==> config.mk <==
export PLATFORM = asap7
export DESIGN_NAME = mem_access_stage
export DESIGN_NICKNAME = d
export VERILOG_FILES = /design/src/rtl/mem_access_stage.sv
export SDC_FILE = /design/constraint.sdc
export NUM_CORES = 1
export LEC_CHECK = 0
export BUFFER_PORTS_ARGS = -buffer_cell BUFx2_ASAP7_75t_R
export CORE_ASPECT_RATIO = 1.75
export CORE_MARGIN = 1.2
export CORE_UTILIZATION = 48
export CORNER = BC
export DETAILED_ROUTE_END_ITERATION = 7
export PLACE_DENSITY = 0.82
export SLEW_MARGIN = 30
export SYNTH_ARGS = -nofsm -noshare
export SYNTH_HDL_FRONTEND = slang
export SYNTH_SLANG_ARGS = --single-unit
==> constraint.sdc <==
# times in ps, capacitances in fF
create_clock -name clk -period 205 [get_ports clk]
set_input_delay 20.5 -clock clk [delete_from_list [all_inputs] [get_ports clk]]
set_output_delay 20.5 -clock clk [all_outputs]
set_load 1 [all_outputs]
==> src/rtl/mem_access_stage.sv <==
`default_nettype none
// mem_access_stage: data-memory access stage with width decode, lane steering,
// load extension, variable-latency req/ack handshake, stall generation and timeout.
module mem_access_stage #(
  parameter int TIMEOUT_CYCLES = 15
) (
  input  logic        clk,
  input  logic        reset,
  input  logic        validInput,
  input  logic        memReadFlagInput,
  input  logic        memWriteFlagInput,
  input  logic [31:0] IRInput,
  input  logic [31:0] ResultInput,
  input  logic [31:0] BInput,
  input  logic        memAck,
  input  logic [31:0] memRdata,
  output logic        memReq,
  output logic        memWe,
  output logic [31:0] memAddr,
  output logic [31:0] memWdata,
  output logic [3:0]  memByteEn,
  output logic [31:0] ResultOutput,
  output logic        stallOutput,
  output logic        controlSignal,
  output logic        alignError,
  output logic        busError
);

  typedef enum logic [1:0] {IDLE = 2'd0, REQ = 2'd1, DONE = 2'd2} state_t;
  localparam logic [7:0] LAST_COUNT = 8'(TIMEOUT_CYCLES - 1);

  state_t      state, state_next;
  logic [7:0]  timeout_count;
  logic [31:0] load_data;
  logic [5:0]  opcode;
  logic [1:0]  offset;
  logic        is_byte, is_half, is_unsigned, access, aligned, is_load, timeout_now;
  logic [31:0] store_data, load_value;
  logic [3:0]  byte_en;
  logic [7:0]  load_byte;
  logic [15:0] load_half;
  logic        unused_ir;

  assign opcode      = IRInput[31:26];
  assign unused_ir   = ^IRInput[25:0];
  assign offset      = ResultInput[1:0];
  assign is_byte     = (opcode == 6'h20) || (opcode == 6'h24) || (opcode == 6'h28);
  assign is_half     = (opcode == 6'h21) || (opcode == 6'h25) || (opcode == 6'h29);
  assign is_unsigned = (opcode == 6'h24) || (opcode == 6'h25);
  assign access      = validInput & (memReadFlagInput | memWriteFlagInput);
  assign is_load     = validInput & memReadFlagInput;
  assign aligned     = is_byte | (is_half ? ~offset[0] : (offset == 2'b00));
  assign timeout_now = (state == REQ) && !memAck && (timeout_count == LAST_COUNT);

  // Sub-word stores replicate the datum across lanes; byte enables pick the lane.
  always_comb begin
    store_data = BInput;
    byte_en    = 4'b1111;
    if (memWriteFlagInput) begin
      if (is_byte) begin
        store_data = {4{BInput[7:0]}};
        byte_en    = 4'b0001 << offset;
      end else if (is_half) begin
        store_data = {2{BInput[15:0]}};
        byte_en    = offset[1] ? 4'b1100 : 4'b0011;
      end
    end
  end

  always_comb begin
    load_byte  = load_data[{offset, 3'b000} +: 8];
    load_half  = offset[1] ? load_data[31:16] : load_data[15:0];
    load_value = load_data;
    if (is_byte)
      load_value = is_unsigned ? {24'b0, load_byte} : {{24{load_byte[7]}}, load_byte};
    else if (is_half)
      load_value = is_unsigned ? {16'b0, load_half} : {{16{load_half[15]}}, load_half};
  end

  always_ff @(posedge clk or posedge reset) begin
    if (reset) state <= IDLE;
    else       state <= state_next;
  end

  always_comb begin
    state_next    = state;
    stallOutput   = 1'b0;
    case (state)
      IDLE: begin
        if (access && aligned) begin
          state_next  = REQ;
          stallOutput = 1'b1;
        end
      end
      REQ: begin
        stallOutput = 1'b1;
        if (memAck || timeout_now) state_next = DONE;
      end
      DONE:    state_next = IDLE;
      default: state_next = IDLE;
    endcase
    controlSignal = ~stallOutput;
    ResultOutput  = (state == DONE && is_load) ? load_value : ResultInput;
  end

  always_ff @(posedge clk or posedge reset) begin
    if (reset) begin
      memReq        <= 1'b0;
      memWe         <= 1'b0;
      memAddr       <= 32'b0;
      memWdata      <= 32'b0;
      memByteEn     <= 4'b0;
      load_data     <= 32'b0;
      timeout_count <= 8'b0;
      alignError    <= 1'b0;
      busError      <= 1'b0;
    end else begin
      alignError <= 1'b0;
      busError   <= 1'b0;
      case (state)
        IDLE: begin
          if (access && aligned) begin
            memReq        <= 1'b1;
            memWe         <= memWriteFlagInput;
            memAddr       <= {ResultInput[31:2], 2'b00};
            memWdata      <= store_data;
            memByteEn     <= byte_en;
            timeout_count <= 8'b0;
          end else if (access) begin
            alignError <= 1'b1;
          end
        end
        REQ: begin
          if (memAck) begin
            load_data <= memRdata;
            memReq    <= 1'b0;
          end else if (timeout_now) begin
            load_data <= 32'b0;
            memReq    <= 1'b0;
            busError  <= 1'b1;
          end else begin
            timeout_count <= timeout_count + 8'd1;
          end
        end
        default: ;
      endcase
    end
  end

endmodule
`default_nettype wire

Yosys cells after proc, flatten, opt, wreduce, memory -nomap -nowiden --
Index checks and enable logic that the tools add are counted.
Operators by class: $lt $le $gt $ge 0, shifts and indexed selects 2, add/subtract/negate cells 1, reductions and logical operators 20, equal/unequal tests 14, multipliers 0, bitwise operators 6, multiplexer cells 35, divide/modulo/power cells 0
Operators by type and width (number):
- 32-bit 2-to-1 mux | 10
- 6-bit equality test, second input constant | 6
- 32-bit by 6-bit variable part select with 8-bit output | 1
- 8-bit 2-to-1 mux | 3
- 16-bit 2-to-1 mux | 1
- 4-bit 2-to-1 mux | 4
- 8-bit one-hot mux with 2 select lines | 1
- 1-bit 2-to-1 mux | 11
- 8-bit by 1-bit adder with 8-bit output, second input constant | 1
- 8-bit by 4-bit equality test with 1-bit output, second input constant | 1
- 1-bit logical OR | 6
- 2-bit != test, second input constant | 3
- 2-bit AND reduction | 3
- 1-bit logical AND | 4
- 2-bit logical NOT | 2
- 2-bit 2-to-1 mux | 2
- 1-bit one-hot mux with 2 select lines | 2
- 2-bit one-hot mux with 2 select lines | 1
- 4-bit AND reduction | 1
- 2-bit nonzero test | 2
- 1-bit by 2-bit << shifter with 4-bit output, first input constant | 1
- 3-bit != test, second input constant | 1
- 3-bit AND reduction | 1
- 1-bit bitwise AND | 2
- 6 further kinds | 8
Storage, ports and cells: input port bits 134, output and inout bits 106, memory bits (read-only) 0, logic and storage cells 88, latch bits 0, memory bits (writable) 0, memories kept 0, bits in registers 112

Depth between registers and ports, before layout --
Gate-level depths: netlist of the first run.
depth after elaboration 9, mapped depth 8, depth with buffers taken out 5

Worst setup path after synthesis of the first run --
Ideal clock, no wire load.
path type register -> output, start reg state[1], end out ResultOutput[21], data arrival time 186.1 ps, cell stages (with the launch flop) 9, data required time 184.5 ps, setup slack -1.6 ps, buffers on the path 3, path through DFFASRHQNx1 > BUFx2 > INVx2 > AND4x1 > BUFx3 > OA31x2 > OAI21x1 > BUFx3 > OA22x2
Between the ends: longest elaborated chain between the ends 3
RTL lines:
- start: declaration | line 32 | state_t state, state_next;
- start signal: assignment | line 82 | else state <= state_next;
- 2-bit equality test | line 103 | ResultOutput = (state == DONE && is_load) ? load_value : ResultInput;
- 1-bit logical AND | line 103
- 32-bit 2-to-1 mux | line 103
- end: declaration | line 22 | output logic [31:0] ResultOutput,
Every way passes these cells.

Worst setup path after layout of the first run --
start reg load_data[31], end out ResultOutput[27]
Between the ends: longest elaborated chain between the ends 5, elaborated cells on any way between the ends 7, those cells by class shift: 1; mux: 6
RTL lines:
- start: declaration | line 34 | logic [31:0] load_data;
- start signal: assignment | line 135 | load_data <= memRdata;
- parallel branches: the longest is 3 deep, another holds 32-bit by 6-bit variable part select with 8-bit output
- 32-bit 2-to-1 mux * | line 74 | if (is_byte)
- 32-bit 2-to-1 mux * | line 103
Mark *: on every way between the ends.

==> impl_metrics.toml, run 1 <==
[power_and_ir_drop]
p_sw_uw = 983
ir_drop_mv = 9.78
p_comb_share_pct = 44.0
clock_power_share_pct = 16.2
swShare_pct = 32.9
seq_power_share_pct = 39.8
p_int_uw = 2000
cellLeakagePower_uw = 0.0823
power.density_nw_per_um2 = 21300

[critical_path]
ff2ff_path_depth = 9
critPathMaxFanout = 15
reg2reg_from = "state[1]"
required_ps = 185
regToRegSetupSlack_ps = -13
crit_type = "reg -> out"
cp.arrival_ps = 233
cp-end-kind = "output pin"
worst_setup_path_start_kind = "flip-flop"
r2r_end = "memWdata[8]"

[yosys]
synth_area_leaders = "DFFASRHQNx1, OA21x2, INVx1, AND2x2, AO32x1"
syn_area_um2 = 94.8
ys_seq_elements = 112
synthSimpleGateAreaFrac_pct = 17.8
synthAdderAreaFrac_pct = 0
ys.flop_type = "DFFASRHQNx1"
ys.warnings.count = 1
synth_compound_area_share_pct = 26.3
yosys-top-cells-count = "INVx1, DFFASRHQNx1, OA21x2, AND2x2, NAND2x1"
yosysTopAreaCell = "DFFASRHQNx1"
synthMostInstantiatedCell = "INVx1"
synth_comb_area_leader = "compound AO/OA/AOI/OAI gates"
synth_top_area_share_pct = 44.8
avgSynthCellArea_um2 = 0.135
synthXorXnorAreaFrac_pct = 0.169
seq_area_frac_synth_pct = 44.8
synth_async_sr_flop_share_pct = 100
synth.distinct_cells = 36
synthCells = 704

[drt]
drc = 0
drtIter0Drc = 209
wl_m2_um = 806
wl_m3_um = 1700
routed_via_density = 6.70
dr_wl_m4_um = 336
via_count = 9113
dr.pass1.iters = 4
ant_nets = 0
wl_per_cell_um = 2.25
drt_wl_total_um = 3060

[layout]
drive_above_1_share_pct = 56.9
final_nets = 1354
syn_to_final_growth_pct = 47.6
antenna_cells = 0
stdcell_count = 1360
fin_util_pct = 72.4
fillCellCount = 886

[place]
placed_cells = 1169
gp_congestion = 0.587
portBuffers = 211
hpwlAfterDp_um = 2180

[clock_tree]
numCtsBuffers = 9
cts-root-buf = "BUFx4"
htreeDepth = 3
numClockSinks = 112
clk_latency_ps = 50
path_clk_slew_ps = 26
clockBufferDepth = 2
cts_tree = "built"

[sta]
fin_ws_ps = -48.3
max_slew_margin_pct = 60.7
finalHoldViolations = 0
worst_pin_slew_ps = 126
slew_viol_final = 0
period_needed_ps = 253
max_freq_mhz = 3950
finClkSkew_ps = 3.02
setup_viol = 83
rsz0062_at_grt = "true"
post-route-period-util_pct = 124

[grt]
gr-total-overflow = 0
grt_max_degree = 40
grt_pass1_vias = 8429
grt_pass1_wl_um = 4360
track_usage_pct = 12.8

[worst_hold_path]
holdPathEnd = "load_data[30]"
hold_path_depth = 4
hold_start = "memRdata[30]"
hp-class = "in -> reg"

[outcome]
violations = "setup timing"
status = "finished, violations left"

[floorplanning]
start_util_pct = 49.0
die_h_um = 21.0
die-area_um2 = 273
boundaryPins = 240
die_width_um = 13.0
rows = 68
core-area_um2 = 193

[flow_run]
max_cap_viol_count = 0
## registers in the layout (all words and copies together) (netlist names)
name / cells
alignError: 1
busError: 1
load_data: 32
memAddr: 30
memByteEn: 4
memReq: 1
memWdata: 32
memWe: 1
state: 2
timeout_count: 8
## layer usage
metal | vias to the layer above | global-route usage (%) | part of all wire (%)
M7 | - | 0 | 0
M6 | 0 | 0 | 0
M5 | 0 | 5.65 | 7.1
M4 | 176 | 3.21 | 11
M3 | 797 | 30.2 | 56
M2 | 4861 | 22.6 | 26
M1 | 3279 | - | -
## repair_timing
| action | in CTS | in global routing |
|---|---|---|
| setup endpoints to repair | 32 | 93 |
| setup buffers | 25 | 18 |
| resized for setup | 53 | 49 |
| hold buffers | 123 | 0 |
| gates cloned | 3 | 9 |
| hold endpoints to repair | 120 | 0 |
| pin swaps | 7 | 22 |
## power groups by stage
stage	clock (µW)	combinational [µW]	sequential (µW)
floorplan	0	727	1220
detailed placement	0	1100	1230
global route	504	1360	1200
global placement	0	1090	1220
finish	484	1310	1190
CTS	482	1260	1180
## layout make-up
| cell class | count | area, µm² | share of cell area (%) |
|---|---|---|---|
| clock buffers | 12 | 1.56 | 1.11 |
| flip-flops and latches | 112 | 42.5 | 30.3 |
| clock inverters | 3 | 0.277 | 0.198 |
| multi-input cells | 410 | 42.8 | 30.6 |
| well taps | 136 | 3.97 | 2.83 |
| inverters | 128 | 5.66 | 4.04 |
| repair buffers | 445 | 38.3 | 27.3 |
| tie cells | 114 | 4.99 | 3.56 |
## layout by cell type, fill, tap and decap left out, drive strengths merged, types with 33 or more instances in the layout
master	instances
AO32	34
DFFASRHQN	112
NAND2	45
OA21	68
AND2	49
BUF	457
INV	131
OR2	41
AO21	33
TIEHI	112
## worst max-delay path by stage
stage | slack, ps | end | from | cells after the start
finish | -48 | ResultOutput[27] | load_data[31] | 7
global route | -53 | ResultOutput[27] | load_data[31] | 7
CTS | -45 | ResultOutput[28] | load_data[31] | 7
detailed placement | -13 | memAddr[26] | IRInput[27] | 8
global placement | -11 | memAddr[27] | IRInput[27] | 8
floorplan | 2 | ResultOutput[21] | state[1] | 8
## worst max-delay path, stage by stage (launching register included)
cell and delay [ps]:
DFFASRHQNx1 55, NAND2x1 8, OA211x2 27, OAI21x1 20, OAI21x1 12, BUFx6f 18, OA22x2 22, BUFx3 13
## metrics by stage
stage | hold WS, ps | power (µW) | setup TNS (ps) | cell area, µm² | worst slack [ps]
floorplan | 25.1 | 1950 | 0 | 99.7 | 2.05
global placement | 36.8 | 2310 | -509 | 121 | -11.3
detailed placement | 37.2 | 2330 | -564 | 121 | -12.6
CTS | 2.63 | 2930 | -1231 | 136 | -45.0
global route | 0.117 | 3070 | -2214 | 140 | -52.5
finish | 3.12 | 2990 | -1759 | 140 | -48.3
## kinds of logic (layout without fill, tap and decap cells)
kind of cell | count (synthesis) | count (layout)
buf+inv | 181 | 588
simple gates | 188 | 188
compound gates | 220 | 221
other cells | 2 | 114
xor+xnor | 1 | 1
flops | 112 | 112
Note: power is estimated with default switching activity, not from simulation.
==> run 2, diff against run 1 <==
CORE_ASPECT_RATIO = unset   (was 1.75)
GPL_ROUTABILITY_DRIVEN = 0   (was unset)
PLACE_DENSITY = 0.86   (was 0.82)
==> run 2 against run 1 <==
The run still ends with setup timing unresolved. Highest routed layer unchanged. Sequential power barely moved. Hold slack improved by 0.053 ps. Design area fell by 5.1%. Global-route usage fell by 0.42 points. Largest cell class is now registers.
==> impl_metrics.toml, run 2 (synthesized netlist as in run 1, its figures left out) <==
[critical_path]
cpMaxStageDelayCell = "DFFASRHQNx1"
critPathTopFamily = "compound AO/OA/AOI/OAI gates"
required_ps = 185
crit_type = "reg -> out"
cp-end-kind = "output pin"
timing.critical_path.buf_inv = 3
critical_path.cell_chain = "INVx2 -> AND4x2 -> OA31x2 -> OAI21x1 -> BUFx6f -> OA22x2 -> BUFx3"
critPathMaxFanout = 15
worst_path_largest_cell_delay_ps = 49
startpoint = "state[1]"
reg2reg_from = "state[0]"
cp.arrival_ps = 225
worst_setup_path_start_kind = "flip-flop"

[sta]
fin_ws_ps = -40.3
worst_pin_slew_ps = 82.1
period_needed_ps = 245
post-route-period-util_pct = 120
tns_ps = -1166
finClkSkew_ps = 3.89
finalHoldViolations = 0
rsz0062_at_grt = "true"
max_freq_mhz = 4080
max_slew_margin_pct = 74.4
slew_viol_final = 0
setup_viol = 32

[flow_run]
max_cap_viol_count = 0

[clock_tree]
clk_latency_ps = 51
numClockSinks = 112
clockBufferDepth = 2
htreeDepth = 3
cts_tree = "built"
cts-root-buf = "BUFx4"
numCtsBuffers = 9
path_clk_slew_ps = 26

[floorplanning]
die_width_um = 16.5
core-area_um2 = 193
boundaryPins = 240
die-area_um2 = 271
die_h_um = 16.5
start_util_pct = 49.2
rows = 51

[drt]
via_count = 8809
ant_nets = 0
drt_wl_total_um = 2840
wl_per_cell_um = 2.20
drc = 0
dr.pass1.iters = 6
routed_via_density = 6.81
drtIter0Drc = 213

[place]
place_area_um2 = 119
portBuffers = 211
placed_cells = 1128
hpwlAfterDp_um = 1960

[power_and_ir_drop]
cellLeakagePower_uw = 0.0719
power.density_nw_per_um2 = 21700
ir_drop_mv = 6.45

[layout]
final_area_um2 = 133
final_common_cell = "BUFx2"
fin_util_pct = 68.9
reg_top3 = "load_data (32), memWdata (32), memAddr (30)"
stdcell_count = 1293
fillCellCount = 865
final_nets = 1320
antenna_cells = 0
drive_above_1_share_pct = 54.7
syn_to_final_growth_pct = 40.0
most-common-layout-cells = "BUFx2, INVx1, DFFASRHQNx1, TIEHIx1, BUFx3"

[worst_hold_path]
hold_start = "ResultInput[24]"
hp-class = "in -> reg"

[grt]
grt_pass1_wl_um = 4240
grt_pass1_vias = 8198
track_usage_pct = 12.4
gr-total-overflow = 0
grt_max_degree = 38

[outcome]
violations = "setup timing"
status = "finished, violations left"
-- run 2: path summary, 6_finish.rpt --
kind | slack (ps) | endpoint | depth (start not counted)
max in group asynchronous | 134 | memWdata[16] | 5
worst max-delay path | -40 | ResultOutput[28] | 7
worst min-delay path | 3 | memAddr[24] | 4
worst max register to register | 4 | memWdata[24] | 7
worst min register to register | 40 | memByteEn[0] | 1
min in group asynchronous | 3 | memWdata[7] | 4
-- run 2: per-layer routing --
layer  vias up  global-route usage [%]  wire, µm
M2        4555                    25.3       796
M7           -                       0         0
M1        3213                       -         -
M6           0                       0         0
M3         886                    26.4      1430
M5           0                    4.34       149
M4         155                    4.54       469
-- run 2: cell type report --
| class | instances | area [µm²] | share of cell area (%) |
|---|---|---|---|
| clock buffers | 12 | 1.30 | 0.978 |
| clock inverters | 4 | 0.627 | 0.472 |
| inverters | 128 | 5.63 | 4.24 |
| multi-input cells | 410 | 42.1 | 31.7 |
| flip-flops and latches | 112 | 42.5 | 32.0 |
| well taps | 102 | 2.97 | 2.24 |
| tie cells | 114 | 4.99 | 3.76 |
| repair buffers | 411 | 32.7 | 24.6 |
-- run 2: worst register-to-register path: cells and delay by family, from the launching register on --
family	cells	stage delay [ps]
and+or+nand+nor	1	13
DFF	1	46
AOI/OAI and AO/OA	3	79
buffers and inverters	3	60
-- run 2: where the power goes --
part / internal, µW / leakage [µW] / switching, µW
clock network: 169 / 0.00134 / 291
registers: 1070 / 0.0132 / 126
logic: 683 / 0.0574 / 549
total: 1920 / 0.0719 / 966
-- run 2: repair_timing --
item / in CTS / in global routing
pin swaps: 2 / 3
setup endpoints to repair: 32 / 49
gates cloned: 2 / 1
gates resized for setup: 22 / 3
endpoints found under the hold margin: 112 / 0
hold buffers: 124 / 0
setup buffers: 17 / 5
-- run 2: through the flow --
stage | setup slack (ps) | power (µW) | hold WS, ps
2_1_floorplan | 2.05 | 1950 | 25.1
3_3_place_gp | -6.68 | 2280 | 37.2
3_5_place_dp | -7.60 | 2300 | 37.5
4_1_cts | -37.8 | 2840 | 2.48
5_1_grt | -44.7 | 2970 | 1.01
6_report | -40.3 | 2880 | 3.17
==> run 3, diff against run 2 <==
BUFFER_PORTS_ARGS = unset   (was -buffer_cell BUFx2_ASAP7_75t_R)
CORE_UTILIZATION = 58   (was 48)
DONT_BUFFER_PORTS = 1   (was unset)
RECOVER_POWER = 50   (was unset)
==> run 3 against run 2 <==
The run still ends with setup timing unresolved. Design area shrank 6.6%. Power shrank 0.15%. Maximum frequency grew 1.7%. Die area shrank 15%. Critical path depth shrank 1. Via count grew 0.68%. Routed wire length grew 9.6%. Non-clock buffer count shrank 113. Largest power group is now sequential cells.
==> impl_metrics.toml, run 3 (synthesized netlist as in run 1, its figures left out) <==
[outcome]
status = "finished, violations left"
violations = "setup timing"

[place]
dp_slack_ps = 1.17
portBuffers = 0
place_area_um2 = 100
hpwlAfterDp_um = 1850

[critical_path]
cpMaxStageDelayCell = "DFFASRHQNx1"
ff2ff_path_depth = 6
r2r_end = "load_data[0]"
worst_setup_path_start_kind = "flip-flop"
crit_path_end = "ResultOutput[29]"
startpoint = "state[1]"
required_ps = 185
critical_path.cell_chain = "INVx2 -> AND4x2 -> OA31x2 -> OAI21x1 -> BUFx3 -> OA22x2"
cp-end-kind = "output pin"
regToRegSetupSlack_ps = -0.2
cp.arrival_ps = 221
worst_path_largest_cell_delay_ps = 49
reg2reg_from = "timeout_count[5]"
crit_type = "reg -> out"
critPathMaxFanout = 7

[clock_tree]
numClockSinks = 112
clk_latency_ps = 51
cts_tree = "built"
path_clk_slew_ps = 26
clockBufferDepth = 2
htreeDepth = 3
cts-root-buf = "BUFx4"
numCtsBuffers = 9

[power_and_ir_drop]
power.density_nw_per_um2 = 23200
swShare_pct = 33.9
power.total_uw = 2880
p_sw_uw = 977
p_comb_share_pct = 40.8
cellLeakagePower_uw = 0.0665
ir_drop_mv = 7.16
seq_power_share_pct = 41.4
clock_power_share_pct = 17.8
p_int_uw = 1900

[drt]
drt_wl_total_um = 3120
drtIter0Drc = 417
wl_per_cell_um = 2.66
dr.pass1.iters = 4
routed_via_density = 7.58
via_count = 8869
drc = 0
ant_nets = 0

[grt]
grt_max_degree = 42
grt_pass1_wl_um = 4230
track_usage_pct = 14.8
grt_pass1_vias = 7786
gr-total-overflow = 0

[sta]
max_slew_margin_pct = 59.0
finalHoldViolations = 0
slew_viol_final = 0
setup_viol = 33
period_needed_ps = 241
max_freq_mhz = 4140
worst_pin_slew_ps = 131
post-route-period-util_pct = 118
rsz0062_at_grt = "true"
finClkSkew_ps = 3.63
fin_ws_ps = -36.3

[floorplanning]
boundaryPins = 240
rows = 46
die_width_um = 15.2
die_h_um = 15.2
die-area_um2 = 231
core-area_um2 = 158
start_util_pct = 60.1

[layout]
reg_top3 = "load_data (32), memWdata (32), memAddr (30)"
fin_util_pct = 78.7
syn_to_final_growth_pct = 30.9
most-common-layout-cells = "BUFx2, INVx1, DFFASRHQNx1, TIEHIx1, OA21x2"
final_common_cell = "BUFx2"
final_nets = 1207
drive_above_1_share_pct = 50.2
antenna_cells = 0
final_area_um2 = 124

[worst_hold_path]
hp-class = "in -> reg"

[flow_run]
max_cap_viol_count = 0
-- run 3: cell types whose count changed in the layout (fill, tap and decap cells not counted), sizes merged --
| cell | change |
|---|---|
| BUF | -113 |
-- run 3: metrics by stage --
step | setup TNS [ps] | cells | hold WS, ps
floorplan | 0 | 816 | 25.1
CTS | -823 | 1113 | -8.99
detailed placement | 0 | 881 | 25.4
global placement | 0 | 881 | 25.4
finish | -899 | 1170 | 2.06
global route | -1072 | 1170 | 1.03
-- run 3: routing by layer --
layer | global-route usage (%) | vias to the layer above | wire length, µm
M7 | 0 | - | 3
M6 | 0 | 2 | 3
M5 | 6.36 | 6 | 258
M4 | 5.16 | 236 | 532
M3 | 32.2 | 1173 | 1580
M2 | 28.2 | 4466 | 737
M1 | - | 2986 | -
-- run 3: layout make-up --
| class | count | area, µm² |
|---|---|---|
| clock inverter | 4 | 0.583 |
| inverter | 128 | 5.66 |
| tie | 114 | 4.99 |
| tap | 92 | 2.68 |
| clock buffer | 12 | 1.62 |
| multi-input combinational | 410 | 42.2 |
| fill | 570 | 33.6 |
| timing repair buffer | 298 | 23.8 |
| sequential | 112 | 42.5 |
-- run 3: critical path, delay by kind of cell (launching register included) --
kind,cells,cell delay [ps]
flip-flops,1,49
AND/OR/NAND/NOR,1,30
buffers and inverters,2,30
AO/OA/AOI/OAI,3,58
-- run 3: how the worst min path moves through the flow --
stage | from | endpoint | slack [ps] | cells after the start
after global routing | BInput[5] | memWdata[5] | 1 | 5
after detailed placement | memRdata[30] | load_data[30] | 25 | 1
after CTS | ResultInput[19] | memAddr[19] | -9 | 3
final | ResultInput[23] | memAddr[23] | 2 | 4
after floorplan | memRdata[30] | load_data[30] | 25 | 1
after global placement | memRdata[30] | load_data[30] | 25 | 1
-- run 3: timing repair --
item,4_1_cts,5_1_grt
hold buffers,186,40
gates cloned,2,5
setup endpoints to repair,32,80
setup buffers,28,13
endpoints found under the hold margin,130,40
gates resized for setup,6,20
pin swaps,5,10
-- run 3: power by group through the flow --
stage / Clock (µW) / Sequential (µW) / Combinational [µW]
finish: 512 / 1190 / 1170
global route: 530 / 1200 / 1210
CTS: 503 / 1180 / 1080
detailed placement: 0 / 1230 / 821
global placement: 0 / 1230 / 809
floorplan: 0 / 1220 / 727
